Note: the PDK is modified. The flow below ran on IHP SG13G2 with a modified .lib file, in which the cells' delays, pin capacitances and power were randomly rescaled. The results are therefore not those of the original IHP SG13G2. The other PDK files (.lef, .gds, wire RC) are unchanged.

==> src/rtl/bit_steg_pkg.sv <==
// Shared definitions for the LSB steganography embedder/extractor pair.
// Both sides take their default frame geometry and sync header from here.
package bit_steg_pkg;

  localparam int         BPS_DEFAULT            = 24;
  localparam int         MESSAGE_LENGTH_DEFAULT = 88;
  localparam logic [7:0] SYNC_WORD_DEFAULT      = 8'hA5;

  typedef enum logic {
    ST_HUNT    = 1'b0,
    ST_COLLECT = 1'b1
  } state_e;

  // Width needed to hold a bit count from 0 up to and including n.
  function automatic int count_width(input int n);
    return $clog2(n + 1);
  endfunction

endpackage

==> src/rtl/lsb_sync_detector.sv <==
// Sliding 8-bit header matcher for the extractor's HUNT phase; pulses match on
// the edge whose incoming bit completes SYNC_WORD, overlapping prefixes included.
module lsb_sync_detector
  import bit_steg_pkg::*;
#(
  parameter logic [7:0] SYNC_WORD = SYNC_WORD_DEFAULT
) (
  input  logic in_clk,
  input  logic in_rst,
  input  logic clear,
  input  logic bit_valid,
  input  logic bit_in,
  output logic match
);

  // Seven stored bits plus the live bit form the 8-bit comparison window.
  logic [6:0] window_q, window_d;
  logic [7:0] candidate;

  assign candidate = {window_q, bit_in};
  assign match     = bit_valid && (candidate == SYNC_WORD);

  always_comb begin
    window_d = window_q;
    if (clear || match) begin
      window_d = '0;
    end else if (bit_valid) begin
      window_d = candidate[6:0];
    end
  end

  always_ff @(posedge in_clk) begin
    if (in_rst) begin
      window_q <= '0;
    end else begin
      window_q <= window_d;
    end
  end

endmodule

==> src/rtl/bit_extractor_seq.sv <==
// Recovers an LSB-embedded message from a sample stream, MSB first.
// Define BIT_EXTRACTOR_SYNC_EN to hunt for SYNC_WORD before each message.
module bit_extractor_seq
  import bit_steg_pkg::*;
#(
  parameter int         BPS            = BPS_DEFAULT,
  parameter int         MESSAGE_LENGTH = MESSAGE_LENGTH_DEFAULT,
  parameter logic [7:0] SYNC_WORD      = SYNC_WORD_DEFAULT,
  localparam int        CW             = count_width(MESSAGE_LENGTH)
) (
  input  logic                      in_clk,
  input  logic                      in_rst,
  input  logic                      in_enable,
  input  logic [BPS-1:0]            in_frame,
  input  logic                      in_clear,
  output logic [MESSAGE_LENGTH-1:0] out_message,
  output logic                      out_ready,
  output logic [CW-1:0]             out_bit_count,
  output logic                      out_busy
);

  localparam logic [CW-1:0] LAST_IDX = CW'(MESSAGE_LENGTH - 1);

  // The oldest message bit leaves through the concatenation, so only
  // MESSAGE_LENGTH-1 bits need storing.
  logic [MESSAGE_LENGTH-2:0] shift_q, shift_d;
  logic [MESSAGE_LENGTH-1:0] shifted;
  logic [MESSAGE_LENGTH-1:0] message_q, message_d;
  logic [CW-1:0]             count_q, count_d;
  logic                      ready_q, ready_d;
  logic                      collecting;
  logic                      complete;
  logic                      sample_bit;
  logic                      unused_frame;

  assign sample_bit   = in_frame[0];
  assign unused_frame = ^in_frame;
  assign shifted      = {shift_q, sample_bit};
  assign complete     = in_enable && !in_clear && collecting && (count_q == LAST_IDX);

`ifdef BIT_EXTRACTOR_SYNC_EN
  state_e state_q, state_d;
  logic   hunt_seen_q, hunt_seen_d;
  logic   hunt_valid;
  logic   sync_match;

  assign collecting = (state_q == ST_COLLECT);
  assign hunt_valid = in_enable && !in_clear && (state_q == ST_HUNT);

  lsb_sync_detector #(
    .SYNC_WORD (SYNC_WORD)
  ) u_sync (
    .in_clk    (in_clk),
    .in_rst    (in_rst),
    .clear     (in_clear),
    .bit_valid (hunt_valid),
    .bit_in    (sample_bit),
    .match     (sync_match)
  );

  always_comb begin
    state_d     = state_q;
    hunt_seen_d = hunt_seen_q;
    if (in_clear) begin
      state_d     = ST_HUNT;
      hunt_seen_d = 1'b0;
    end else if (hunt_valid) begin
      hunt_seen_d = !sync_match;
      if (sync_match) state_d = ST_COLLECT;
    end else if (complete) begin
      state_d = ST_HUNT;
    end
  end

  always_ff @(posedge in_clk) begin
    if (in_rst) begin
      state_q     <= ST_HUNT;
      hunt_seen_q <= 1'b0;
    end else begin
      state_q     <= state_d;
      hunt_seen_q <= hunt_seen_d;
    end
  end

  assign out_busy = (count_q != '0) || ((state_q == ST_HUNT) && hunt_seen_q);
`else
  localparam logic unused_sync_word = ^SYNC_WORD;

  assign collecting = 1'b1;
  assign out_busy   = (count_q != '0);
`endif

  always_comb begin
    // NOTE: every next-state signal gets its hold value first, so no path
    // through this block can infer a latch.
    shift_d   = shift_q;
    count_d   = count_q;
    message_d = message_q;
    ready_d   = 1'b0;
    if (in_clear) begin
      shift_d = '0;
      count_d = '0;
    end else if (in_enable && collecting) begin
      shift_d = shifted[MESSAGE_LENGTH-2:0];
      if (complete) begin
        message_d = shifted;
        ready_d   = 1'b1;
        count_d   = '0;
      end else begin
        count_d = count_q + CW'(1);
      end
    end
  end

  always_ff @(posedge in_clk) begin
    // NOTE: sequential state uses non-blocking assignments so every register
    // samples its pre-edge inputs regardless of statement order.
    if (in_rst) begin
      shift_q   <= '0;
      count_q   <= '0;
      message_q <= '0;
      ready_q   <= 1'b0;
    end else begin
      shift_q   <= shift_d;
      count_q   <= count_d;
      message_q <= message_d;
      ready_q   <= ready_d;
    end
  end

  assign out_message   = message_q;
  assign out_ready     = ready_q;
  assign out_bit_count = count_q;

endmodule

==> config.mk <==
export PLATFORM = ihp-sg13g2
export DESIGN_NAME = bit_extractor_seq
export DESIGN_NICKNAME = d
export VERILOG_FILES = /design/src/rtl/bit_steg_pkg.sv /design/src/rtl/lsb_sync_detector.sv /design/src/rtl/bit_extractor_seq.sv
export SDC_FILE = /design/constraint.sdc
export NUM_CORES = 1
export LEC_CHECK = 0
export ABC_AREA = 1
export CORE_MARGIN = 25
export CORE_UTILIZATION = 50
export CTS_CLUSTER_SIZE = 5
export DETAILED_ROUTE_END_ITERATION = 16
export DONT_BUFFER_PORTS = 1
export LIB_FILES = /design/modified/sg13g2_stdcell_typ_1p20V_25C.lib
export PLACE_DENSITY = 0.78
export SETUP_SLACK_MARGIN = 0.15
export SLEW_MARGIN = 20
export SYNTH_ARGS = -nofsm -noshare
export SYNTH_HDL_FRONTEND = slang
export SYNTH_HIERARCHICAL = 1
export SYNTH_SLANG_ARGS = --single-unit
==> constraint.sdc <==
create_clock -name in_clk -period 1 [get_ports in_clk]
set_input_delay 0.3 -clock in_clk [delete_from_list [all_inputs] [get_ports in_clk]]
set_output_delay 0.3 -clock in_clk [all_outputs]
set_load 0.01 [all_outputs]
==> ihp-sg13g2_excerpts/config.mk <==
# Excerpt of ihp-sg13g2/config.mk
# The design's config.mk overrides what is set with ?=.
export DONT_USE_CELLS += \
sg13g2_lgcp_1 \
sg13g2_sighold \
sg13g2_slgcp_1 \
sg13g2_dfrbp_2
export IO_PLACER_V ?= Metal2
export IO_PLACER_H ?= Metal3
export MIN_ROUTING_LAYER    ?= Metal2
export MAX_ROUTING_LAYER    ?= Metal5
==> ihp-sg13g2_excerpts/tech.lef <==
# Excerpt of ihp-sg13g2/lef/sg13g2_tech.lef
LAYER Metal2
  TYPE ROUTING ;
  DIRECTION VERTICAL ;
  PITCH 0.48 ;
  WIDTH 0.20 ;
END Metal2
LAYER Metal3
  TYPE ROUTING ;
  DIRECTION HORIZONTAL ;
  PITCH 0.42 ;
  WIDTH 0.20 ;
END Metal3
LAYER Metal4
  TYPE ROUTING ;
  DIRECTION VERTICAL ;
  PITCH 0.48 ;
  WIDTH 0.20 ;
END Metal4
LAYER Metal5
  TYPE ROUTING ;
  DIRECTION HORIZONTAL ;
  PITCH 0.42 ;
  WIDTH 0.20 ;
END Metal5
# Excerpt of ihp-sg13g2/lef/sg13g2_stdcell.lef
SITE CoreSite
  CLASS CORE ;
  SIZE 0.48 BY 3.78 ;
END CoreSite
==> ihp-sg13g2_excerpts/setRC.tcl <==
# Excerpt of ihp-sg13g2/setRC.tcl
# Resistance in kohm and capacitance in pF, per um of wire. Final timing uses extracted values instead.
set_layer_rc -layer Metal2 -resistance 2.53519E-03 -capacitance 1.69121E-04
set_layer_rc -layer Metal3 -resistance 1.54329E-03 -capacitance 1.82832E-04
set_layer_rc -layer Metal4 -resistance 6.31424E-04 -capacitance 1.66454E-04
set_layer_rc -layer Metal5 -resistance 6.84051E-04 -capacitance 8.57431E-05
set_wire_rc -signal -resistance 2.07259E-03 -capacitance 1.73072E-04
set_wire_rc -clock -resistance 2.48603E-03 -capacitance 1.44812E-04
==> ihp-sg13g2_excerpts/modified/cells.lib <==
/* modified .lib: these are not the original PDK's values */
/* An excerpt, not the whole library; the values are the modified ones that the flow read. It holds,
   for a selection of cell families, the type with the most total area after synthesis of run 1.
   Some cells of the worst setup path after synthesis of run 1 are included. Delay tables are given
   for some arcs of that path, cut to the rows and columns near its slews and loads. The other
   tables are samples, cut to their first index points. Everything else is left out. */
/* /design/modified/sg13g2_stdcell_typ_1p20V_25C.lib (modified) */
library (sg13g2_stdcell_typ_1p20V_25C) {
  delay_model : table_lookup;
  capacitive_load_unit (1,pf);
  leakage_power_unit : "1pW";
  time_unit : "1ns";
  voltage_unit : "1V";
  nom_voltage : 1.2;
  power_lut_template (POWER_7x7ds1) {
    variable_1 : input_transition_time;
    variable_2 : total_output_net_capacitance;
  }
  lu_table_template (TIMING_DELAY_7x7ds1) {
    variable_1 : input_net_transition;
    variable_2 : total_output_net_capacitance;
  }
  power_lut_template (passive_POWER_7x1ds1) {
    variable_1 : input_transition_time;
  }
  cell (sg13g2_a21oi_1) {
    area : 9.072;
    cell_leakage_power : 109.898;
    pin (Y) {
      direction : "output";
      function : "!((A1*A2)+B1)";
      max_capacitance : 0.3;
      timing () {
        related_pin : "A2";
        timing_sense : negative_unate;
        timing_type : combinational;
        cell_fall (TIMING_DELAY_7x7ds1) {
          index_1 ("0.0186, 0.0966");
          index_2 ("0.001, 0.0234");
          values ( \
            "0.0253613, 0.0801809", \
            "0.0420646, 0.101838" \
          );
        }
      }
      internal_power () {
        related_pin : "B1";
        rise_power (POWER_7x7ds1) {
          index_1 ("0.0186, 0.0966");
          index_2 ("0.001, 0.0234");
          values ( \
            "0.00196225, 0.00235377", \
            "0.00191024, 0.00213601" \
          );
        }
      }
    }
    pin (A1) {
      direction : "input";
      capacitance : 0.00346601;
    }
    pin (A2) {
      direction : "input";
      capacitance : 0.00350691;
    }
    pin (B1) {
      direction : "input";
      capacitance : 0.00331003;
    }
  }
  cell (sg13g2_buf_8) {
    area : 23.5872;
    cell_leakage_power : 429.468;
    pin (X) {
      direction : "output";
      function : "A";
      max_capacitance : 2.4;
      timing () {
        related_pin : "A";
        timing_sense : positive_unate;
        timing_type : combinational;
        cell_rise (TIMING_DELAY_7x7ds1) {
          index_1 ("0.0186, 0.0966, 0.174");
          index_2 ("0.001, 0.1872");
          values ( \
            "0.0435789, 0.100395", \
            "0.0730692, 0.130802", \
            "0.0922553, 0.15152" \
          );
        }
      }
    }
    pin (A) {
      direction : "input";
      capacitance : 0.0104503;
    }
  }
  cell (sg13g2_dfrbpq_1) {
    area : 48.9888;
    cell_leakage_power : 387.992;
    pin (Q) {
      direction : "output";
      function : "IQ";
      max_capacitance : 0.3;
      timing () {
        related_pin : "CLK";
        timing_sense : non_unate;
        timing_type : rising_edge;
        cell_rise (TIMING_DELAY_7x7ds1) {
          index_1 ("0.0186, 0.0966, 0.174");
          index_2 ("0.001, 0.0234");
          values ( \
            "0.137555, 0.194969", \
            "0.170617, 0.228538", \
            "0.193206, 0.25102" \
          );
        }
      }
    }
    pin (CLK) {
      direction : "input";
      capacitance : 0.00293586;
      internal_power () {
        rise_power (passive_POWER_7x1ds1) {
          index_1 ("0.0186, 0.0966, 0.174");
          values ( \
            "0.0127038, 0.0122596, 0.0122899" \
          );
        }
      }
    }
    pin (D) {
      direction : "input";
      capacitance : 0.0015048;
    }
    pin (RESET_B) {
      direction : "input";
      capacitance : 0.00539186;
    }
    ff (IQ,IQN) {
      clear : "RESET_B'";
      clocked_on : "CLK";
      next_state : "D";
    }
  }
  cell (sg13g2_inv_1) {
    area : 5.4432;
    cell_leakage_power : 32.7617;
    pin (Y) {
      direction : "output";
      function : "!(A)";
      max_capacitance : 0.3;
      timing () {
        related_pin : "A";
        timing_sense : negative_unate;
        timing_type : combinational;
        cell_rise (TIMING_DELAY_7x7ds1) {
          index_1 ("0.0186, 0.0966, 0.174");
          index_2 ("0.001, 0.0234, 0.039");
          values ( \
            "0.0215929, 0.0891417, 0.134544", \
            "0.0418251, 0.133748, 0.180959", \
            "0.0519323, 0.169082, 0.221799" \
          );
        }
      }
    }
    pin (A) {
      direction : "input";
      capacitance : 0.00375636;
    }
  }
  cell (sg13g2_nand2_2) {
    area : 10.8864;
    pin (Y) {
      direction : "output";
      function : "!(A*B)";
      max_capacitance : 0.6;
      timing () {
        related_pin : "A";
        timing_sense : negative_unate;
        timing_type : combinational;
        cell_fall (TIMING_DELAY_7x7ds1) {
          index_1 ("0.0186, 0.0966");
          index_2 ("0.001, 0.0468, 0.078");
          values ( \
            "0.0241503, 0.111784, 0.169637", \
            "0.0423379, 0.1478, 0.206356" \
          );
        }
      }
    }
    pin (A) {
      direction : "input";
      capacitance : 0.0079401;
    }
    pin (B) {
      direction : "input";
      capacitance : 0.00811264;
    }
  }
  cell (sg13g2_nand3_1) {
    area : 9.072;
    cell_leakage_power : 73.2352;
    pin (Y) {
      direction : "output";
      function : "!(A*B*C)";
      max_capacitance : 0.3;
      internal_power () {
        related_pin : "C";
        rise_power (POWER_7x7ds1) {
          index_1 ("0.0186, 0.0966, 0.174");
          index_2 ("0.001, 0.0234");
          values ( \
            "0.00230509, 0.00231677", \
            "0.002097, 0.00221219", \
            "0.0021557, 0.00215691" \
          );
        }
      }
    }
    pin (A) {
      direction : "input";
      capacitance : 0.00408927;
    }
    pin (B) {
      direction : "input";
      capacitance : 0.00427348;
    }
    pin (C) {
      direction : "input";
      capacitance : 0.00423042;
    }
  }
  cell (sg13g2_nor2_1) {
    area : 7.2576;
    cell_leakage_power : 66.3388;
    pin (Y) {
      direction : "output";
      function : "!(A+B)";
      max_capacitance : 0.3;
    }
    pin (A) {
      direction : "input";
      capacitance : 0.00322312;
    }
    pin (B) {
      direction : "input";
      capacitance : 0.0030942;
    }
  }
  cell (sg13g2_nor3_2) {
    area : 16.3296;
    pin (Y) {
      direction : "output";
      function : "!(A+B+C)";
      max_capacitance : 0.6;
      timing () {
        related_pin : "C";
        timing_sense : negative_unate;
        timing_type : combinational;
        cell_rise (TIMING_DELAY_7x7ds1) {
          index_1 ("0.0186, 0.0966, 0.174");
          index_2 ("0.001, 0.0468, 0.078");
          values ( \
            "0.0356494, 0.195215, 0.300884", \
            "0.0535361, 0.217786, 0.324008", \
            "0.0645191, 0.241355, 0.347533" \
          );
        }
      }
    }
    pin (A) {
      direction : "input";
      capacitance : 0.00610527;
    }
    pin (B) {
      direction : "input";
      capacitance : 0.00609691;
    }
    pin (C) {
      direction : "input";
      capacitance : 0.00590616;
    }
  }
  cell (sg13g2_o21ai_1) {
    area : 9.072;
    cell_leakage_power : 96.2464;
    pin (Y) {
      direction : "output";
      function : "!((A1+A2)*B1)";
      max_capacitance : 0.3;
      timing () {
        related_pin : "A1";
        timing_sense : negative_unate;
        timing_type : combinational;
        cell_rise (TIMING_DELAY_7x7ds1) {
          index_1 ("0.0186, 0.0966");
          index_2 ("0.001, 0.0234");
          values ( \
            "0.0541416, 0.181138", \
            "0.0772321, 0.207386" \
          );
        }
      }
    }
    pin (A1) {
      direction : "input";
      capacitance : 0.0034727;
    }
    pin (A2) {
      direction : "input";
      capacitance : 0.00344082;
    }
    pin (B1) {
      direction : "input";
      capacitance : 0.00330592;
    }
  }
  cell (sg13g2_or2_1) {
    area : 9.072;
    cell_leakage_power : 75.8307;
    pin (X) {
      direction : "output";
      function : "(A+B)";
      max_capacitance : 0.3;
      timing () {
        related_pin : "A";
        timing_sense : positive_unate;
        timing_type : combinational;
        cell_rise (TIMING_DELAY_7x7ds1) {
          index_1 ("0.0186, 0.0966");
          index_2 ("0.001, 0.0234, 0.039");
          values ( \
            "0.0400204, 0.0868621, 0.1177", \
            "0.0664066, 0.11362, 0.144495" \
          );
        }
      }
    }
    pin (A) {
      direction : "input";
      capacitance : 0.00301187;
    }
    pin (B) {
      direction : "input";
      capacitance : 0.00280249;
    }
  }
  cell (sg13g2_tiehi) {
    area : 7.2576;
    cell_leakage_power : 27.8717;
    pin (L_HI) {
      direction : "output";
      function : "1";
    }
  }
  cell (sg13g2_xnor2_1) {
    area : 14.5152;
    cell_leakage_power : 89.5928;
    pin (Y) {
      direction : "output";
      function : "!(A^B)";
      max_capacitance : 0.3;
      timing () {
        related_pin : "A";
        timing_sense : non_unate;
        timing_type : combinational;
        cell_rise (TIMING_DELAY_7x7ds1) {
          index_1 ("0.0186, 0.0966, 0.174");
          index_2 ("0.001, 0.0234, 0.039");
          values ( \
            "0.0467806, 0.160317, 0.237658", \
            "0.0704665, 0.187981, 0.265636", \
            "0.0851806, 0.211876, 0.290201" \
          );
        }
      }
    }
    pin (A) {
      direction : "input";
      capacitance : 0.00607153;
    }
    pin (B) {
      direction : "input";
      capacitance : 0.00549537;
    }
  }
}
The following results are with the modified .lib, not the original.
## Cells and area after synthesis of run 1, for the excerpt's cell types

Cells by type:

| cell | number | total area (µm²) |
|---|---|---|
| dfrbpq_1 | 183 | 8,965.0 |
| a21oi_1 | 179 | 1,623.9 |
| nand3_1 | 89 | 807.4 |
| o21ai_1 | 87 | 789.3 |
| inv_1 | 142 | 772.9 |
| buf_8 | 22 | 518.9 |
| nor2_1 | 6 | 43.5 |
| nor3_2 | 2 | 32.7 |
| xnor2_1 | 1 | 14.5 |
| nand2_2 | 1 | 10.9 |
| or2_1 | 1 | 9.1 |
| tiehi | 1 | 7.3 |
| other types (10) | 161 | 1,856.1 |
| all cells | 875 | 15,451.4 |

## Cell delays on the worst setup path before layout of run 1

Ideal clock, no wire load.

| start of the path | value |
|---|---|
| path kind | input port to flip-flop |
| arrival at the input port | 0.3000 ns |

Arc by arc:

| cell | timing arc | edge in and out | slew at the input (ns) | load (pF) | arc delay (ns) | arrival at the output (ns) |
|---|---|---|---|---|---|---|
| nand2_2 | A to Y | rise to fall | 0.0000 | 0.0132 | 0.0421 | 0.3421 |
| nor3_2 | C to Y | fall to rise | 0.0524 | 0.0106 | 0.0774 | 0.4194 |
| buf_8 | A to X | rise to rise | 0.0819 | 0.0597 | 0.0856 | 0.5050 |
| buf_16 | A to X | rise to rise | 0.0352 | 0.0826 | 0.0625 | 0.5676 |
| buf_4 | A to X | rise to rise | 0.0273 | 0.0328 | 0.0792 | 0.6468 |
| a21o_1 | A2 to X | rise to rise | 0.0387 | 0.0036 | 0.0588 | 0.7055 |
| a21oi_1 | A2 to Y | rise to fall | 0.0179 | 0.0015 | 0.0265 | 0.7320 |

| at the end point | value |
|---|---|
| arrival time | 0.7320 ns |
| data required time | 0.8954 ns |
| path slack | 0.1634 ns |

The following results are with the modified .lib, not the original.
==> results_dict.tcl, run 1 <==
set metrics [dict create \
    ys_seq_elements 183 \
    clkSinkCount 183 \
    drv_cap 0 \
    post-route-period-util 1.132 \
    worstSetupPathType "reg -> out" \
    violations "max-fanout violations, negative setup slack" \
    fin_area_um2 20670 \
    ys_warn_count 3 \
    diodes 0 \
    place_hpwl_mm 19.30 \
    synthXorXnorAreaFrac 0.0009394 \
    r2r_setup_slack_ns 0.03 \
    routedWlPerCell_um 25.36 \
    critical_path.startpoint "out_bit_count[3]" \
    synth_compound_area_frac 0.2293 \
    core_um2 30460 \
    p_leak_nw 458.3 \
    yosys.area.top_type "dfrbpq_1" \
    finalSetupViolations 1 \
    syn-instance-count 875 \
    metal4_length_um 864 \
    layout-drive-gt1-share 0.1753 \
    cts_max_path_buffers 3 \
    routedLengthmetal2_mm 18.19 \
    area_growth_pct 33.80 \
    synth_cell_types 22 \
    start_kind "register" \
    synth_mux_area_frac 0 \
    pre_cts_slack_ns -0.1458 \
    drv_fanout 1 \
    rr_worst_depth 9 \
    cts_buffers 49 \
    die_h_um 225.8 \
    start_util 0.5072 \
    drc 0 \
    vias 6674 \
    multiInputGateArea_um2 4727 \
    ff_latch_area_um2 8985 \
    h-tree-depth 5 \
    maxSlewHeadroom 0.9354 \
    fmax_ghz 0.8834 \
    track_usage 0.07715 \
    hold_ws_ns 0.04278 \
    crit_fanout 2 \
    dieArea_um2 50980 \
    cts_tree "built" \
    routed_via_density 5.599 \
    hold_path_depth 1 \
    wl_metal3_mm 11.17 \
    numPlacedInstances 1116 \
    port_buffers 0 \
    synth-seq-area-share 0.5802 \
    required_ns 0.70 \
    dr.pass1.iters 4 \
    r2r-end "out_message[60]" \
    arrival_ns 0.83 \
    die_w_um 225.8 \
    utilization 0.6786 \
    grt_max_degree 94 \
    outcome "finished with violations" \
    finalWorstSetupSlack_ns -0.1320 \
    worstSetupEndpointType "primary output" \
    ios 125 \
    syn-cell-area_um2 15450 \
    vdd_drop_max_uv 20730 \
    grt_pass1_wl_mm 46.04 \
    min_period_ns 1.132 \
    antenna_found_initial 0 \
    nWellTaps 0 \
    synth_top_area_share 0.5802 \
    clk_pin_slew_ns 0.02 \
    cts_hold_buf 0 \
    place.gp.congestion 0.5030 \
    grt_overflow 0 \
    ant_nets 0 \
    rsz0062_at_grt "true" \
    wl_mm 30.23 \
    placed_area_um2 17270 \
    hold_viol_final 0 \
    rr_startpoint "out_bit_count[0]" \
    syn_avg_cell_area_um2 17.66 \
    fillers 1301 \
    clk_latency_ns 0.31 \
    final_nets 1213 \
    powerDensity_nw_per_um2 1070 \
    clock_skew_ns 0.007973 \
    synthSimpleGateAreaFrac 0.06658 \
    hold_path.class "in -> reg" \
    rows 46 \
    synth_comb_area_leader "compound AO/OA/AOI/OAI gates" \
    synth_area_leaders "dfrbpq_1 58%, a21oi_1 11%, a21o_1 7.3%" \
    hold_path_end "out_message[32]" \
    slew_viol_final 0 \
    tightest_slew_ns 0.1620 \
    drtIter0Drc 351 \
    root_buffer "buf_8" \
    min-delay-start "in_rst" \
    first_global_vias 6644 \
    fin_cells 1192 \
]
## cells in the mapped netlist
| master | instances |
|---|---|
| nor3_2 | 2 |
| o21ai_1 | 87 |
| inv_1 | 142 |
| nand2_1 | 8 |
| nor2_2 | 1 |
| or2_1 | 1 |
| nand2_2 | 1 |
| nor2b_1 | 1 |
| a21o_1 | 89 |
| buf_4 | 17 |
| nor3_1 | 4 |
| tiehi | 1 |
| nor2_1 | 6 |
| xnor2_1 | 1 |
| nand4_1 | 1 |
| buf_8 | 22 |
| buf_1 | 25 |
| a21oi_1 | 179 |
| buf_2 | 14 |
| dfrbpq_1 | 183 |
| nand3_1 | 89 |
| buf_16 | 1 |
## worst max-delay path by stage
stage	endpoint	slack, ns	depth (start not counted)
after detailed placement	out_message[48]	-0.15	8
after CTS	out_busy	-0.16	5
final	out_busy	-0.13	5
after global placement	out_message[66]	-0.02	7
after floorplan	out_message[26]	0.16	7
after global routing	out_busy	-0.21	5
## cells in the final DEF (no fill, tap or decap), drive strengths merged
cell / instances
buf: 214
tiehi: 183
dfrbpq: 183
a21oi: 179
inv: 142
nand3: 89
a21o: 89
o21ai: 87
nand2: 9
nor2: 7
nor3: 6
or2: 1
nand4: 1
xnor2: 1
nor2b: 1
## routing by layer
layer   share of wire  vias up  track usage
Metal3           0.37      133       0.1034
Metal2           0.60     3004       0.2180
Metal4          0.029        0            0
Metal1              -     3537            -
Metal5              0        -            0
## critical path, cell delays in order (launching register included)
cell and delay [ns]:
dfrbpq_2 0.16, or2_1 0.09, nor3_2 0.05, nand4_1 0.08, buf_2 0.08, buf_2 0.06
## area by class of cell
type	count	share of cell area
flip-flops and latches	183	0.4346
multi-input cells	470	0.2286
repair buffers	156	0.1583
clock buffers	58	0.07671
tie cells	183	0.06424
inverters	142	0.03748
## sequential cells by signal (all words and copies together), names as in the netlist
signal	flops
out_bit_count	7
shift_q	87
out_ready	1
out_message	88
## power breakdown
part	switching [mW]	internal (mW)
registers	0.0611	11.6
logic	0.247	0.128
clock network	2.53	7.57
## kinds of logic after synthesis
kind of cell | Yosys count
compound gates | 355
buf+inv | 221
simple gates | 114
xor+xnor | 1
flops | 183
other cells | 1
## per-stage QoR
step	setup TNS [ns]	total power, mW
finish	-0.1320	22.12
CTS	-0.1608	22.17
global route	-0.6945	22.62
floorplan	0	12.00
global placement	-0.2175	12.03
detailed placement	-2.791	12.05
## what timing repair did
action,4_1_cts,5_1_grt
pin swaps,53,86
setup endpoints to repair,94,106
endpoints found under the hold margin,0,0
setup buffers,8,10
resized for setup,136,41
No activity file was read; power rests on OpenSTA's default activity.
==> inputs of run 2 (changes only) <==
- CORE_MARGIN: 25 -> 22
The following results are with the modified .lib, not the original.
==> run 2 against run 1 <==
Net effect:
- the flow still finishes with violations (max-fanout violations, negative setup slack)
- combinational power increased by 1%
- final area increased by 1.4%
- clock skew increased by 0.012 ns
- non-clock buffer count increased by 6
- final cell count increased by 0.50%
- clock power about the same
==> results_dict.tcl, run 2 (synthesized netlist as in run 1, its figures left out) <==
set metrics [dict create \
    outcome "finished with violations" \
    violations "max-fanout violations, negative setup slack" \
    utilization 0.6860 \
    path_cells "or2_1 -> nor3_2 -> nand4_1 -> buf_2 -> buf_2" \
    core_um2 30550 \
    fmax_ghz 0.8768 \
    final_nets 1219 \
    grt_max_degree 94 \
    maxSlewHeadroom 0.9331 \
    layout-drive-gt1-share 0.1945 \
    ios 125 \
    cts_max_path_buffers 3 \
    ant_nets 0 \
    vias 6602 \
    r2r-end "out_message[67]" \
    pre_cts_slack_ns -0.1877 \
    clkSinkCount 183 \
    die_h_um 219.8 \
    crit_fanout 2 \
    powerDensity_nw_per_um2 1056 \
    slew_viol_final 0 \
    drc 0 \
    finalSetupViolations 1 \
    fillers 1308 \
    slowest_delay_ns 0.15 \
    worstSetupEndpointType "primary output" \
    placed_area_um2 17240 \
    rr_worst_depth 12 \
    place.gp.congestion 0.4856 \
    cts_tree "built" \
    wl_mm 28.91 \
    fin_cells 1198 \
    vdd_drop_max_uv 19150 \
    cts_buffers 49 \
    crit_family "simple AND/OR/NAND/NOR gates" \
    critPathSlowestCell "dfrbpq_1" \
    antenna_found_initial 0 \
    fin_area_um2 20950 \
    routedWlPerCell_um 24.13 \
    rr_startpoint "out_bit_count[0]" \
    h-tree-depth 5 \
    hold_ws_ns 0.03837 \
    drtIter0Drc 390 \
    hold_viol_final 0 \
    drv_cap 0 \
    arrival_ns 0.84 \
    cp.depth 5 \
    finalWorstSetupSlack_ns -0.1405 \
    port_buffers 0 \
    clk_pin_slew_ns 0.02 \
    drv_fanout 1 \
    first_global_vias 6701 \
    routed_via_density 5.511 \
    final_common_cell "tiehi" \
    diodes 0 \
    required_ns 0.70 \
    root_buffer "buf_8" \
    finalPower_mw 22.13 \
    nWellTaps 0 \
    critical_path.startpoint "out_bit_count[5]" \
    dr.pass1.iters 4 \
    clock_skew_ns 0.02021 \
    post-route-period-util 1.141 \
    final_cell_mix "183 x tiehi, 176 x a21oi_1, 142 x inv_1" \
    r2r_setup_slack_ns 0.01 \
    tns_ns -0.1405 \
    worstSetupPathType "reg -> out" \
    track_usage 0.07935 \
    endpoint "out_busy" \
    rsz0062_at_grt "true" \
    numPlacedInstances 1116 \
    rows 46 \
    grt_pass1_wl_mm 45.00 \
    place_hpwl_mm 18.57 \
    tightest_slew_ns 0.1678 \
    p_leak_nw 457.5 \
    min_period_ns 1.141 \
    area_growth_pct 35.62 \
    start_kind "register" \
    die_w_um 219.8 \
    grt_overflow 0 \
    clk_latency_ns 0.31 \
    start_util 0.5058 \
    dieArea_um2 48310 \
    largest_reg_flops 88 \
    crit_top_cell "buf_2" \
    hold_path.class "in -> reg" \
    crit_buf_inv 2 \
]
## run 2: changes by cell type in the layout (fill, tap and decap cells not counted), sizes merged
cell,change
buf,+6
## run 2: final cells by class
cell class              instances  area, um^2  area share
flip-flops and latches        183        9050      0.4319
multi-input cells             470        4625      0.2207
repair buffers                162        3593      0.1714
clock buffers                  58        1586     0.07568
tie cells                     183        1328     0.06338
inverters                     142       772.9     0.03689
## run 2: repair_timing
| action | 4_1_cts | 5_1_grt |
|---|---|---|
| endpoints found under the setup margin | 98 | 141 |
| hold buffers | 0 | 0 |
| setup buffers | 19 | 5 |
| pin swaps | 68 | 29 |
| gates resized for setup | 156 | 62 |
## run 2: worst reg2reg max path: cells and delay by family (launching register included)
kind                   cells  stage delay [ns]
AO/OA/AOI/OAI              1             0.04
AND/OR/NAND/NOR            3             0.19
buffers and inverters      8             0.49
flip-flops                 1             0.17
## run 2: where the power goes
group	internal (mW)	switching, mW
registers	11.6	0.0598
clock network	7.57	2.52
logic	0.133	0.247
## run 2: worst min path at each step
stage                            from         endpoint  slack [ns]  cells after the start
after floorplan           shift_q[86]  out_message[87]        0.24                      2
after global placement     shift_q[1]   out_message[2]        0.25                      2
after detailed placement  shift_q[51]  out_message[52]        0.25                      2
after CTS                      in_rst  out_message[34]        0.04                      1
after global routing           in_rst  out_message[34]        0.02                      1
final                          in_rst  out_message[34]        0.04                      1
## run 2: metal layers
| layer | part of all wire | wire, um | vias to the layer above | track usage |
|---|---|---|---|---|
| Metal5 | 0 | 0 | - | 0 |
| Metal4 | 0.028 | 811 | 0 | 0 |
| Metal3 | 0.37 | 10640 | 124 | 0.1077 |
| Metal2 | 0.60 | 17460 | 2935 | 0.2234 |
| Metal1 | - | - | 3543 | - |
